===== config.mk =====
export PLATFORM = ihp-sg13g2
export DESIGN_NAME = spiio_slave
export DESIGN_NICKNAME = d
export VERILOG_FILES = /design/src/rtl/spiio_slave.sv
export SDC_FILE = /design/constraint.sdc
export NUM_CORES = 1
export LEC_CHECK = 0
export ABC_CLOCK_PERIOD_IN_PS = 3100
export BUFFER_PORTS_ARGS = -buffer_cell sg13g2_buf_2
export CAP_MARGIN = 40
export CELL_PAD_IN_SITES_DETAIL_PLACEMENT = 1
export CELL_PAD_IN_SITES_GLOBAL_PLACEMENT = 1
export CORE_UTILIZATION = 38
export CTS_CLUSTER_DIAMETER = 60
export DETAILED_ROUTE_END_ITERATION = 8
export PLACE_DENSITY_LB_ADDON = 0.1
export SLEW_MARGIN = 5
export SYNTH_ARGS = -nofsm -noshare
export SYNTH_HDL_FRONTEND = slang
export SYNTH_SLANG_ARGS = --single-unit

===== constraint.sdc =====
create_clock -name clk -period 3.1 [get_ports clk]
set_input_delay 0.93 -clock clk [delete_from_list [all_inputs] [get_ports clk]]
set_output_delay 0.93 -clock clk [all_outputs]
set_load 0.01 [all_outputs]

===== src/rtl/spiio_slave.sv =====
// SPI mode-0 responder (MSB first, 8/16-bit frames) with a byte-wide CPU register port.
// SCK/MOSI/SS are oversampled in the clk domain; all shifting is driven by synced edges.
module spiio_slave #(
    parameter int         SYNC_STAGES = 2,
    parameter logic [7:0] FILL        = 8'hFF
) (
    input  logic       clk,
    input  logic       rst,
    input  logic [2:0] AD,
    input  logic [7:0] DI,
    output logic [7:0] DO,
    input  logic       rw,
    input  logic       cs,
    output logic       irq,
    input  logic       ssck,
    input  logic       smosi,
    output logic       smiso,
    output logic       smiso_oe,
    input  logic       sss
);

    typedef enum logic [1:0] {ST_IDLE, ST_LOAD, ST_SHIFT, ST_DONE} state_t;

    state_t r_state, w_next;

    logic [SYNC_STAGES-1:0] r_sck_sync, r_mosi_sync, r_ss_sync;
    logic        r_sck_d, r_ss_d;
    logic [15:0] r_rx, r_tx, r_shreg, r_rxsh;
    logic        r_rdy, r_ovr, r_txe, r_16b, r_en, r_frame16, r_smiso;
    logic [1:0]  r_ie;
    logic [4:0]  r_bitcnt;
    logic [7:0]  r_do;

    logic        w_sck, w_mosi, w_ss;
    logic        w_sck_rise, w_sck_fall, w_ss_fall;
    logic        w_load, w_done, w_abort;
    logic        w_wr, w_rd1, w_wr1, w_wr2;
    logic [15:0] w_load_val;
    logic [4:0]  w_len;
    logic [7:0]  w_status;

    assign w_sck      = r_sck_sync[SYNC_STAGES-1];
    assign w_mosi     = r_mosi_sync[SYNC_STAGES-1];
    assign w_ss       = r_ss_sync[SYNC_STAGES-1];
    assign w_sck_rise = w_sck & ~r_sck_d;
    assign w_sck_fall = ~w_sck & r_sck_d;
    assign w_ss_fall  = ~w_ss & r_ss_d;

    assign w_wr  = cs & ~rw;
    assign w_wr1 = w_wr & (AD == 3'd1);
    assign w_wr2 = w_wr & (AD == 3'd2);
    assign w_rd1 = cs & rw & (AD == 3'd1);

    // Uncommitted TX sends FILL; 8-bit frames only use the low TX byte, placed at the MSB end.
    assign w_load_val = r_txe ? {FILL, FILL} : (r_16b ? r_tx : {r_tx[7:0], FILL});
    assign w_len      = r_frame16 ? 5'd16 : 5'd8;
    assign w_status   = {r_rdy, r_ovr, r_txe, r_16b, (r_state != ST_IDLE), ~w_ss, 1'b0, r_en};

    assign DO       = r_do;
    assign smiso    = r_smiso;
    assign smiso_oe = ~w_ss & r_en;
    assign irq      = (r_rdy & r_ie[0]) | (r_txe & r_ie[1]);

    always_ff @(posedge clk or negedge rst) begin
        if (!rst) begin
            r_sck_sync  <= '0;
            r_mosi_sync <= '0;
            r_ss_sync   <= '1;
            r_sck_d     <= 1'b0;
            r_ss_d      <= 1'b1;
        end else begin
            r_sck_sync  <= {r_sck_sync[SYNC_STAGES-2:0], ssck};
            r_mosi_sync <= {r_mosi_sync[SYNC_STAGES-2:0], smosi};
            r_ss_sync   <= {r_ss_sync[SYNC_STAGES-2:0], sss};
            r_sck_d     <= w_sck;
            r_ss_d      <= w_ss;
        end
    end

    always_ff @(posedge clk or negedge rst) begin
        if (!rst) r_state <= ST_IDLE;
        else      r_state <= w_next;
    end

    // A completed frame is always stored in DONE; only LOAD/SHIFT can be aborted.
    always_comb begin
        w_next  = r_state;
        w_load  = 1'b0;
        w_done  = 1'b0;
        w_abort = 1'b0;
        case (r_state)
            ST_IDLE:  if (w_ss_fall && r_en) w_next = ST_LOAD;
            ST_LOAD: begin
                w_load = 1'b1;
                w_next = ST_SHIFT;
            end
            ST_SHIFT: if (w_sck_rise && r_bitcnt == 5'd1) w_next = ST_DONE;
            ST_DONE: begin
                w_done = 1'b1;
                w_next = (!w_ss && r_en) ? ST_LOAD : ST_IDLE;
            end
            default:  w_next = ST_IDLE;
        endcase
        if ((r_state == ST_LOAD || r_state == ST_SHIFT) && (w_ss || !r_en)) begin
            w_abort = 1'b1;
            w_load  = 1'b0;
            w_next  = ST_IDLE;
        end
    end

    always_ff @(posedge clk or negedge rst) begin
        if (!rst) begin
            r_tx  <= '0;
            r_16b <= 1'b0;
            r_en  <= 1'b0;
            r_ie  <= '0;
            r_rdy <= 1'b0;
            r_ovr <= 1'b0;
            r_txe <= 1'b1;
            r_do  <= '0;
        end else begin
            if (w_wr) begin
                case (AD)
                    3'd0: r_tx[15:8] <= DI;
                    3'd1: r_tx[7:0]  <= DI;
                    3'd2: begin
                        r_16b <= DI[4];
                        r_en  <= DI[0];
                    end
                    3'd3: r_ie <= DI[1:0];
                    default: ;
                endcase
            end
            if (w_wr2 && DI[6])           r_ovr <= 1'b0;
            if (w_done && r_rdy && !w_rd1) r_ovr <= 1'b1;
            if (w_rd1)  r_rdy <= 1'b0;
            if (w_done) r_rdy <= 1'b1;
            if (w_load) r_txe <= 1'b1;
            if (w_wr1)  r_txe <= 1'b0;
            if (cs && rw) begin
                case (AD)
                    3'd0:    r_do <= r_rx[15:8];
                    3'd1:    r_do <= r_rx[7:0];
                    3'd2:    r_do <= w_status;
                    3'd3:    r_do <= {6'd0, r_ie};
                    default: r_do <= 8'd0;
                endcase
            end
        end
    end

    always_ff @(posedge clk or negedge rst) begin
        if (!rst) begin
            r_shreg   <= '0;
            r_rxsh    <= '0;
            r_rx      <= '0;
            r_bitcnt  <= '0;
            r_frame16 <= 1'b0;
            r_smiso   <= 1'b1;
        end else if (w_abort || r_state == ST_IDLE) begin
            r_bitcnt <= '0;
            r_smiso  <= 1'b1;
        end else if (w_load) begin
            r_shreg   <= w_load_val;
            r_smiso   <= w_load_val[15];
            r_bitcnt  <= r_16b ? 5'd16 : 5'd8;
            r_frame16 <= r_16b;
        end else if (r_state == ST_SHIFT) begin
            // The fall right after LOAD precedes any rise of the new frame and must not shift.
            if (w_sck_rise) begin
                r_rxsh   <= {r_rxsh[14:0], w_mosi};
                r_bitcnt <= r_bitcnt - 5'd1;
            end else if (w_sck_fall && r_bitcnt != w_len) begin
                r_shreg <= {r_shreg[14:0], 1'b1};
                r_smiso <= r_shreg[14];
            end
        end else if (w_done) begin
            r_rx <= r_frame16 ? r_rxsh : {8'd0, r_rxsh[7:0]};
        end
    end

endmodule


==> run metrics, run 1 <==
Row Count 37; Pint 2660 µW; Routed Metal3 length 5.85 mm; fraction of layout instances using a drive strength above 1 12.6%; max-fanout violation count 1; Cell Count, Final, Fillers Out 437; TritonCTS clock tree done; critical path, cell by cell nand2_2, inv_4, buf_2; RePlAce Congestion 0.448; Netlist cell types 32; final wirelength 13.0 mm; failing checks fanout limit; switching share of power 16.0%; Worst Max-Slew Pin Slew 0.528 ns; Tap Count 0; FILL cells 1267; count leader, synth dfrbpq_1; placed insts 419; CP Capture Type primary output; nets 456; Crit-path slowest cell dfrbpq_1; Metal4 WL post-DR 46 µm; reg2reg start r_en; Lkg Pwr 0.717 µW; Vias per Instance 6.35; peak supply drop 3.55 mV; via count 2775; top cells by count, synth dfrbpq_1 (95), mux2_1 (71), o21ai_1 (45); sequential area share after synthesis 59.7%; Synth area leader dfrbpq_1; Slew Limit Fails 0; port bufs 28; CTS Buf Count 17; fin crit share 57.9%; CP required 2.17 ns; Relative slew margins 78.9%; deepest clock path buffer count 2; Post-route DRC 0; Clock Power Share 35.6%; Die Wd 178 µm; fmax 557 MHz; Synth top area share 59.7%; Core Footprint 19900 µm²; final hold vios 0; Ys Warns 1; cell count after synthesis 372; post-route ant nets 0; synthesized area 7790 µm²; skew final 0.00494 ns; CP arrival 0.86 ns; Tot GR Track Use 5.89%; DR WL/cell 29.7 µm; Reg clk slew, reported paths 0.03 ns; Worst Path Buf+Inv 2; clock root buffer buf_8; Max Cap Viol 0; synthesized flop and latch total 95; ys flop type dfrbpq_1; # diodes 0; pin count of the biggest net entering global routing 17; die area 31800 µm²; H-tree levels 4; cts repair resizes 0; I/O Pins 29; mean area per synthesized cell 20.9 µm²; Post-DP HPWL 10.2 mm; Worst Min Path Start r_sck_sync[0]; Iteration-0 DRC Markers 137; Comb pwr share 6.6%; Clock Sinks 95; minimum clock period 1.79 ns; P&R area growth vs syn 13.9%; syn nets 390; Worst Setup Path Type reg -> out; Seq pwr share 57.9%; drt pass-1 iters 4; crit path max fanout 8; Crit path max-delay family flip-flops; Psw 505 µW; initial antenna violation count 0; power density over the cells 356 nW/µm²; crit path launch r_en; Die H 178 µm; Hold Crit Class reg -> reg; Hold Buf Count CTS 0; Overflow after GRT 0; Fin Setup TNS 0 ns; CP startpoint kind flip-flop; synth top area cells dfrbpq_1 (60%), mux2_1 (17%), o21ai_1 (5.2%); post-CTS setup buffer count 0; Initial Util 39.1%; Critical Path Max Stage Delay 0.23 ns; endpoints failing setup 0; wl on Metal2 7.06 mm; RSZ-0062 raised after global routing no; Clk Latency, worst-skew pair 0.29 ns; global-route wire length before repair 20.9 mm; status finished with violations; vias in the first global route 3127
per-layer routing:
metal   track usage [%]  up-vias  part of all wire (%)
Metal1                -     1501                     -
Metal2             14.3     1262                    54
Metal3             9.74       12                    45
Metal5                0        -                     0
Metal4                0        0                  0.35
metrics by stage:
step | worst slack (ns) | cell area, µm² | utilization [%] | hold WS, ns | total power (µW)
6_report | 1.31 | 8870 | 44.5 | 0.193 | 3160
5_1_grt | 1.23 | 8870 | 44.5 | 0.194 | 3270
4_1_cts | 1.28 | 8870 | 44.5 | 0.194 | 3190
3_5_place_dp | 1.07 | 8120 | 40.7 | 0.186 | 2060
3_3_place_gp | 1.13 | 8120 | 40.7 | 0.185 | 2060
2_1_floorplan | 1.26 | 7790 | - | 0.184 | 1970
registers in the layout, summed over array words and instances (netlist names), 2 cells and up:
| signal | count |
|---|---|
| DO | 8 |
| r_bitcnt | 5 |
| r_ie | 2 |
| r_mosi_sync | 2 |
| r_rx | 16 |
| r_rxsh | 16 |
| r_sck_sync | 2 |
| r_shreg | 15 |
| r_ss_sync | 2 |
| r_state | 2 |
| r_tx | 16 |
worst paths after layout:
path	to	slack (ns)	cells past startpoint
max in group asynchronous	r_rx[2]	1.52	4
worst min register to register	r_sck_sync[1]	0.19	0
worst max register to register	r_rxsh[0]	1.55	7
worst max-delay path	smiso_oe	1.31	3
min in group asynchronous	r_ss_sync[0]	0.86	1
worst min-delay path	r_sck_sync[1]	0.19	0
cell type report:
cell class              count  area (µm²)  area share, %
flip-flops and latches     95        4650           52.5
clock buffers              17         749           8.45
inverters                  32         181           2.04
multi-input cells         228        2770           31.2
clock inverters             1        5.44         0.0613
repair buffers             64         515           5.81
placed cells by master, fill, tap and decap left out, drive strengths merged, types with 5 or more instances in the layout:
master / netlist / routed
nor2b: 6 / 6
nor4: 7 / 7
o21ai: 45 / 45
buf: 17 / 81
nand2: 21 / 21
inv: 32 / 33
nor2: 20 / 20
dfrbpq: 95 / 95
a21oi: 17 / 17
a22oi: 11 / 11
nand2b: 7 / 7
nor3: 5 / 5
mux2: 71 / 71
nand3: 10 / 10
power groups by stage:
| stage | combinational (µW) | sequential, µW | clock, µW |
|---|---|---|---|
| floorplan | 151 | 1820 | 0 |
| global placement | 208 | 1850 | 0 |
| detailed placement | 212 | 1850 | 0 |
| CTS | 212 | 1830 | 1140 |
| global route | 231 | 1840 | 1200 |
| finish | 208 | 1830 | 1120 |
cells by family after synthesis:
| kind of cell | synth area share, % |
|---|---|
| DFF | 59.7 |
| AOI/OAI and AO/OA | 9.15 |
| muxes | 17.0 |
| and+or+nand+nor | 9.34 |
| buffers and inverters | 4.77 |
worst reg2reg max path: stages, from the launching register on:
cell and delay (ns):
dfrbpq_1 0.23, nand2_2 0.18, inv_4 0.08, nand2_2 0.11, nor3_2 0.17, buf_1 0.22, buf_1 0.25, mux2_1 0.21
Power figures use the tool's default switching activity.
==> inputs of run 2 (changes only) <==
--- a/config.mk
+++ b/config.mk
@@ -5,7 +5,8 @@
 export SDC_FILE = /design/constraint.sdc
 export NUM_CORES = 1
 export LEC_CHECK = 0
-export ABC_CLOCK_PERIOD_IN_PS = 3100
+export ABC_AREA = 1
+export ABC_CLOCK_PERIOD_IN_PS = 1700
 export BUFFER_PORTS_ARGS = -buffer_cell sg13g2_buf_2
 export CAP_MARGIN = 40
 export CELL_PAD_IN_SITES_DETAIL_PLACEMENT = 1
==> constraint.sdc (replaced) <==
create_clock -name clk -period 1.7 [get_ports clk]
set_input_delay 0.51 -clock clk [delete_from_list [all_inputs] [get_ports clk]]
set_output_delay 0.51 -clock clk [all_outputs]
set_load 0.01 [all_outputs]
==> run 2 against run 1 <==
Net effect:
- the flow still finishes with violations (fanout limit)
- synthesized cell count up 29%
- sequential power up 87%
- worst setup slack worse by 0.93 ns
- clock skew grew 0.0055 ns
- synthesized area increased by 0.88%
- highest routed layer unchanged
==> run metrics, run 2 <==
final hold vios 0 (unchanged); most frequent cells in the layout nand2_1 (116), dfrbpq_1 (95), o21ai_1 (74), inv_1 (62), buf_1 (46); wl on Metal2 8.10 mm (+15%); Tot GR Track Use 6.58% (+0.68 points); hold_ws 0.192 ns (-0.00123 ns); final wirelength 14.3 mm (+11%); cell count after synthesis 480 (+29%); Routed Metal3 length 6.14 mm (+4.9%); deepest clock path buffer count 2 (unchanged); peak supply drop 10.3 mV (+190%); drt pass-1 iters 4 (unchanged); fraction of layout instances using a drive strength above 1 11.5% (-1.1 points); CP startpoint kind flip-flop; post-layout util 45.2% (+0.74 points); DR WL/cell 25.8 µm (-13%); CP Capture Type primary output; Slew Limit Fails 0 (unchanged); synth top area cells dfrbpq_1 (59%), nand2_1 (11%), o21ai_1 (8.5%); ys flop type dfrbpq_1; Worst Setup Path Type reg -> out; Largest regs r_rx (16), r_rxsh (16), r_tx (16); I/O Pins 29 (unchanged); RePlAce Congestion 0.444 (-0.98%); Overflow after GRT 0 (unchanged); Synth area leader dfrbpq_1; Post-DP HPWL 11.1 mm (+8.7%); vias in the first global route 3824 (+22%); Clock Sinks 95 (unchanged); syn nets 498 (+28%); commonest non-fill, non-tap cell in the layout nand2_1; Worst Max-Slew Pin Slew 0.268 ns (-0.261 ns); top cells by count, synth nand2_1 (116), dfrbpq_1 (95), o21ai_1 (74); synthesized flop and latch total 95 (unchanged); port bufs 28 (unchanged); P&R area growth vs syn 15.5%; cts repair resizes 0 (unchanged); Core Footprint 20100 µm² (+0.67%); status finished with violations; pre-CTS setup slack 0.329 ns (-0.741 ns); Comb pwr share 9.0% (+2.4 points); H-tree levels 4 (unchanged); failing checks fanout limit; Synth top area share 59.2% (-0.52 points); Metal4 WL post-DR 105 µm (+130%); Die H 179 µm (+0.35%); Hold Buf Count CTS 0 (unchanged); fmax 754 MHz; pin count of the biggest net entering global routing 17 (unchanged); Clk Latency, worst-skew pair 0.30 ns (about the same); sequential area share after synthesis 59.2% (-0.52 points); skew final 0.0104 ns (+0.00547 ns); Seq pwr share 56.8% (-1.1 points); Vias per Instance 6.06 (-4.6%); CP required 1.19 ns (-0.98 ns); Relative slew margins 89.3% (+10 points); post-route ant nets 0 (unchanged); Tap Count 0 (unchanged); Fin Setup TNS 0 ns (unchanged); global-route wire length before repair 23.9 mm (+14%); Reg clk slew, reported paths 0.03 ns (about the same); nets 576 (+26%); Hold Crit Class reg -> reg; Multi-input gate area 2680 µm² (-3.1%); register area 4650 µm² (unchanged); Die Wd 179 µm (+0.35%); synthesized area 7860 µm² (+0.88%); minimum clock period 1.33 ns; Clock Power Share 34.3% (-1.3 points); Psw 1120 µW (+120%); Iteration-0 DRC Markers 134 (-2.2%); via count 3373 (+22%); setup ws final 0.374 ns (-0.932 ns); # diodes 0 (unchanged); die area 32000 µm² (+0.71%); TritonCTS clock tree done; crit path max fanout 4 (-4); CTS Buf Count 17 (unchanged); fin crit share 78.0%; Lkg Pwr 0.684 µW (-4.5%); Post-route DRC 0 (unchanged); Pint 4920 µW (+85%); Max Cap Viol 0 (unchanged); FILL cells 1373 (+8.4%); switching share of power 18.6% (+2.6 points); RSZ-0062 raised after global routing no; CP arrival 0.82 ns (-0.04 ns); Initial Util 39.2% (+0.082 points); clock root buffer buf_8; max-fanout violation count 1 (unchanged); mean area per synthesized cell 16.4 µm² (-22%); post-CTS setup buffer count 0 (unchanged); count leader, synth nand2_1; Ys Warns 1 (unchanged); initial antenna violation count 0 (unchanged); Row Count 37 (unchanged); Netlist cell types 22 (-31%); endpoints failing setup 0 (unchanged); top sig layer Metal4; power density over the cells 665 nW/µm² (+87%)
## run 2: cell count changes after synthesis, sizes merged, moves of 3 or more
cell and delta:
a21oi -3, nand3 +31, a22oi +3, o21ai +29, nand2 +103, mux2 -64, inv +31, nand2b -3
nor2 -9, nor4 -7
## run 2: layout make-up
class | instances | share of cell area, %
Inverter | 63 | 3.82
Clock inverter | 1 | 0.0599
Timing Repair Buffer | 77 | 7.09
Sequential cell | 95 | 51.2
Clock buffer | 17 | 8.25
Multi-Input combinational cell | 304 | 29.5
## run 2: path summary, 6_finish.rpt
path | from | slack, ns | cells past startpoint | end
setup / recovery | r_en | 0.37 | 3 | smiso_oe
hold / removal | r_ss_sync[0] | 0.19 | 0 | r_ss_sync[1]
setup reg to reg | r_en | 0.46 | 9 | r_rxsh[0]
hold reg to reg | r_ss_sync[0] | 0.19 | 0 | r_ss_sync[1]
max in group asynchronous | rst | 0.81 | 3 | DO[1]
min in group asynchronous | rst | 0.50 | 1 | r_frame16
## run 2: power groups by stage
| stage | Clock [µW] | Sequential [µW] | Combinational (µW) |
|---|---|---|---|
| final | 2070 | 3430 | 541 |
| after global routing | 2180 | 3450 | 623 |
| after CTS | 2110 | 3430 | 549 |
| after detailed placement | 0 | 3460 | 548 |
| after global placement | 0 | 3460 | 537 |
| after floorplan | 0 | 3410 | 372 |
## run 2: layer usage
layer	vias up	track usage, %
Metal1	1800	-
Metal2	1548	16.7
Metal3	25	10.2
Metal4	0	0
Metal5	-	0
## run 2: per-stage QoR
| step | std cells | power, µW | instance area (µm²) |
|---|---|---|---|
| 6_report | 557 | 6040 | 9080 |
| 5_1_grt | 557 | 6260 | 9080 |
| 4_1_cts | 557 | 6090 | 9080 |
| 3_5_place_dp | 539 | 4010 | 8330 |
| 3_3_place_gp | 539 | 4000 | 8330 |
| 2_1_floorplan | 480 | 3780 | 7860 |
## run 2: cell families after synthesis
group / count (synthesis) / synth area share [%]
compound gates: 104 / 12.4
buf+inv: 81 / 6.69
flops: 95 / 59.2
simple gates: 193 / 20.1
mux: 7 / 1.62
## run 2: worst max-delay path: stages (launching register included)
cell,delay (ns)
dfrbpq_1,0.24
nand2_2,0.12
inv_2,0.07
buf_2,0.09
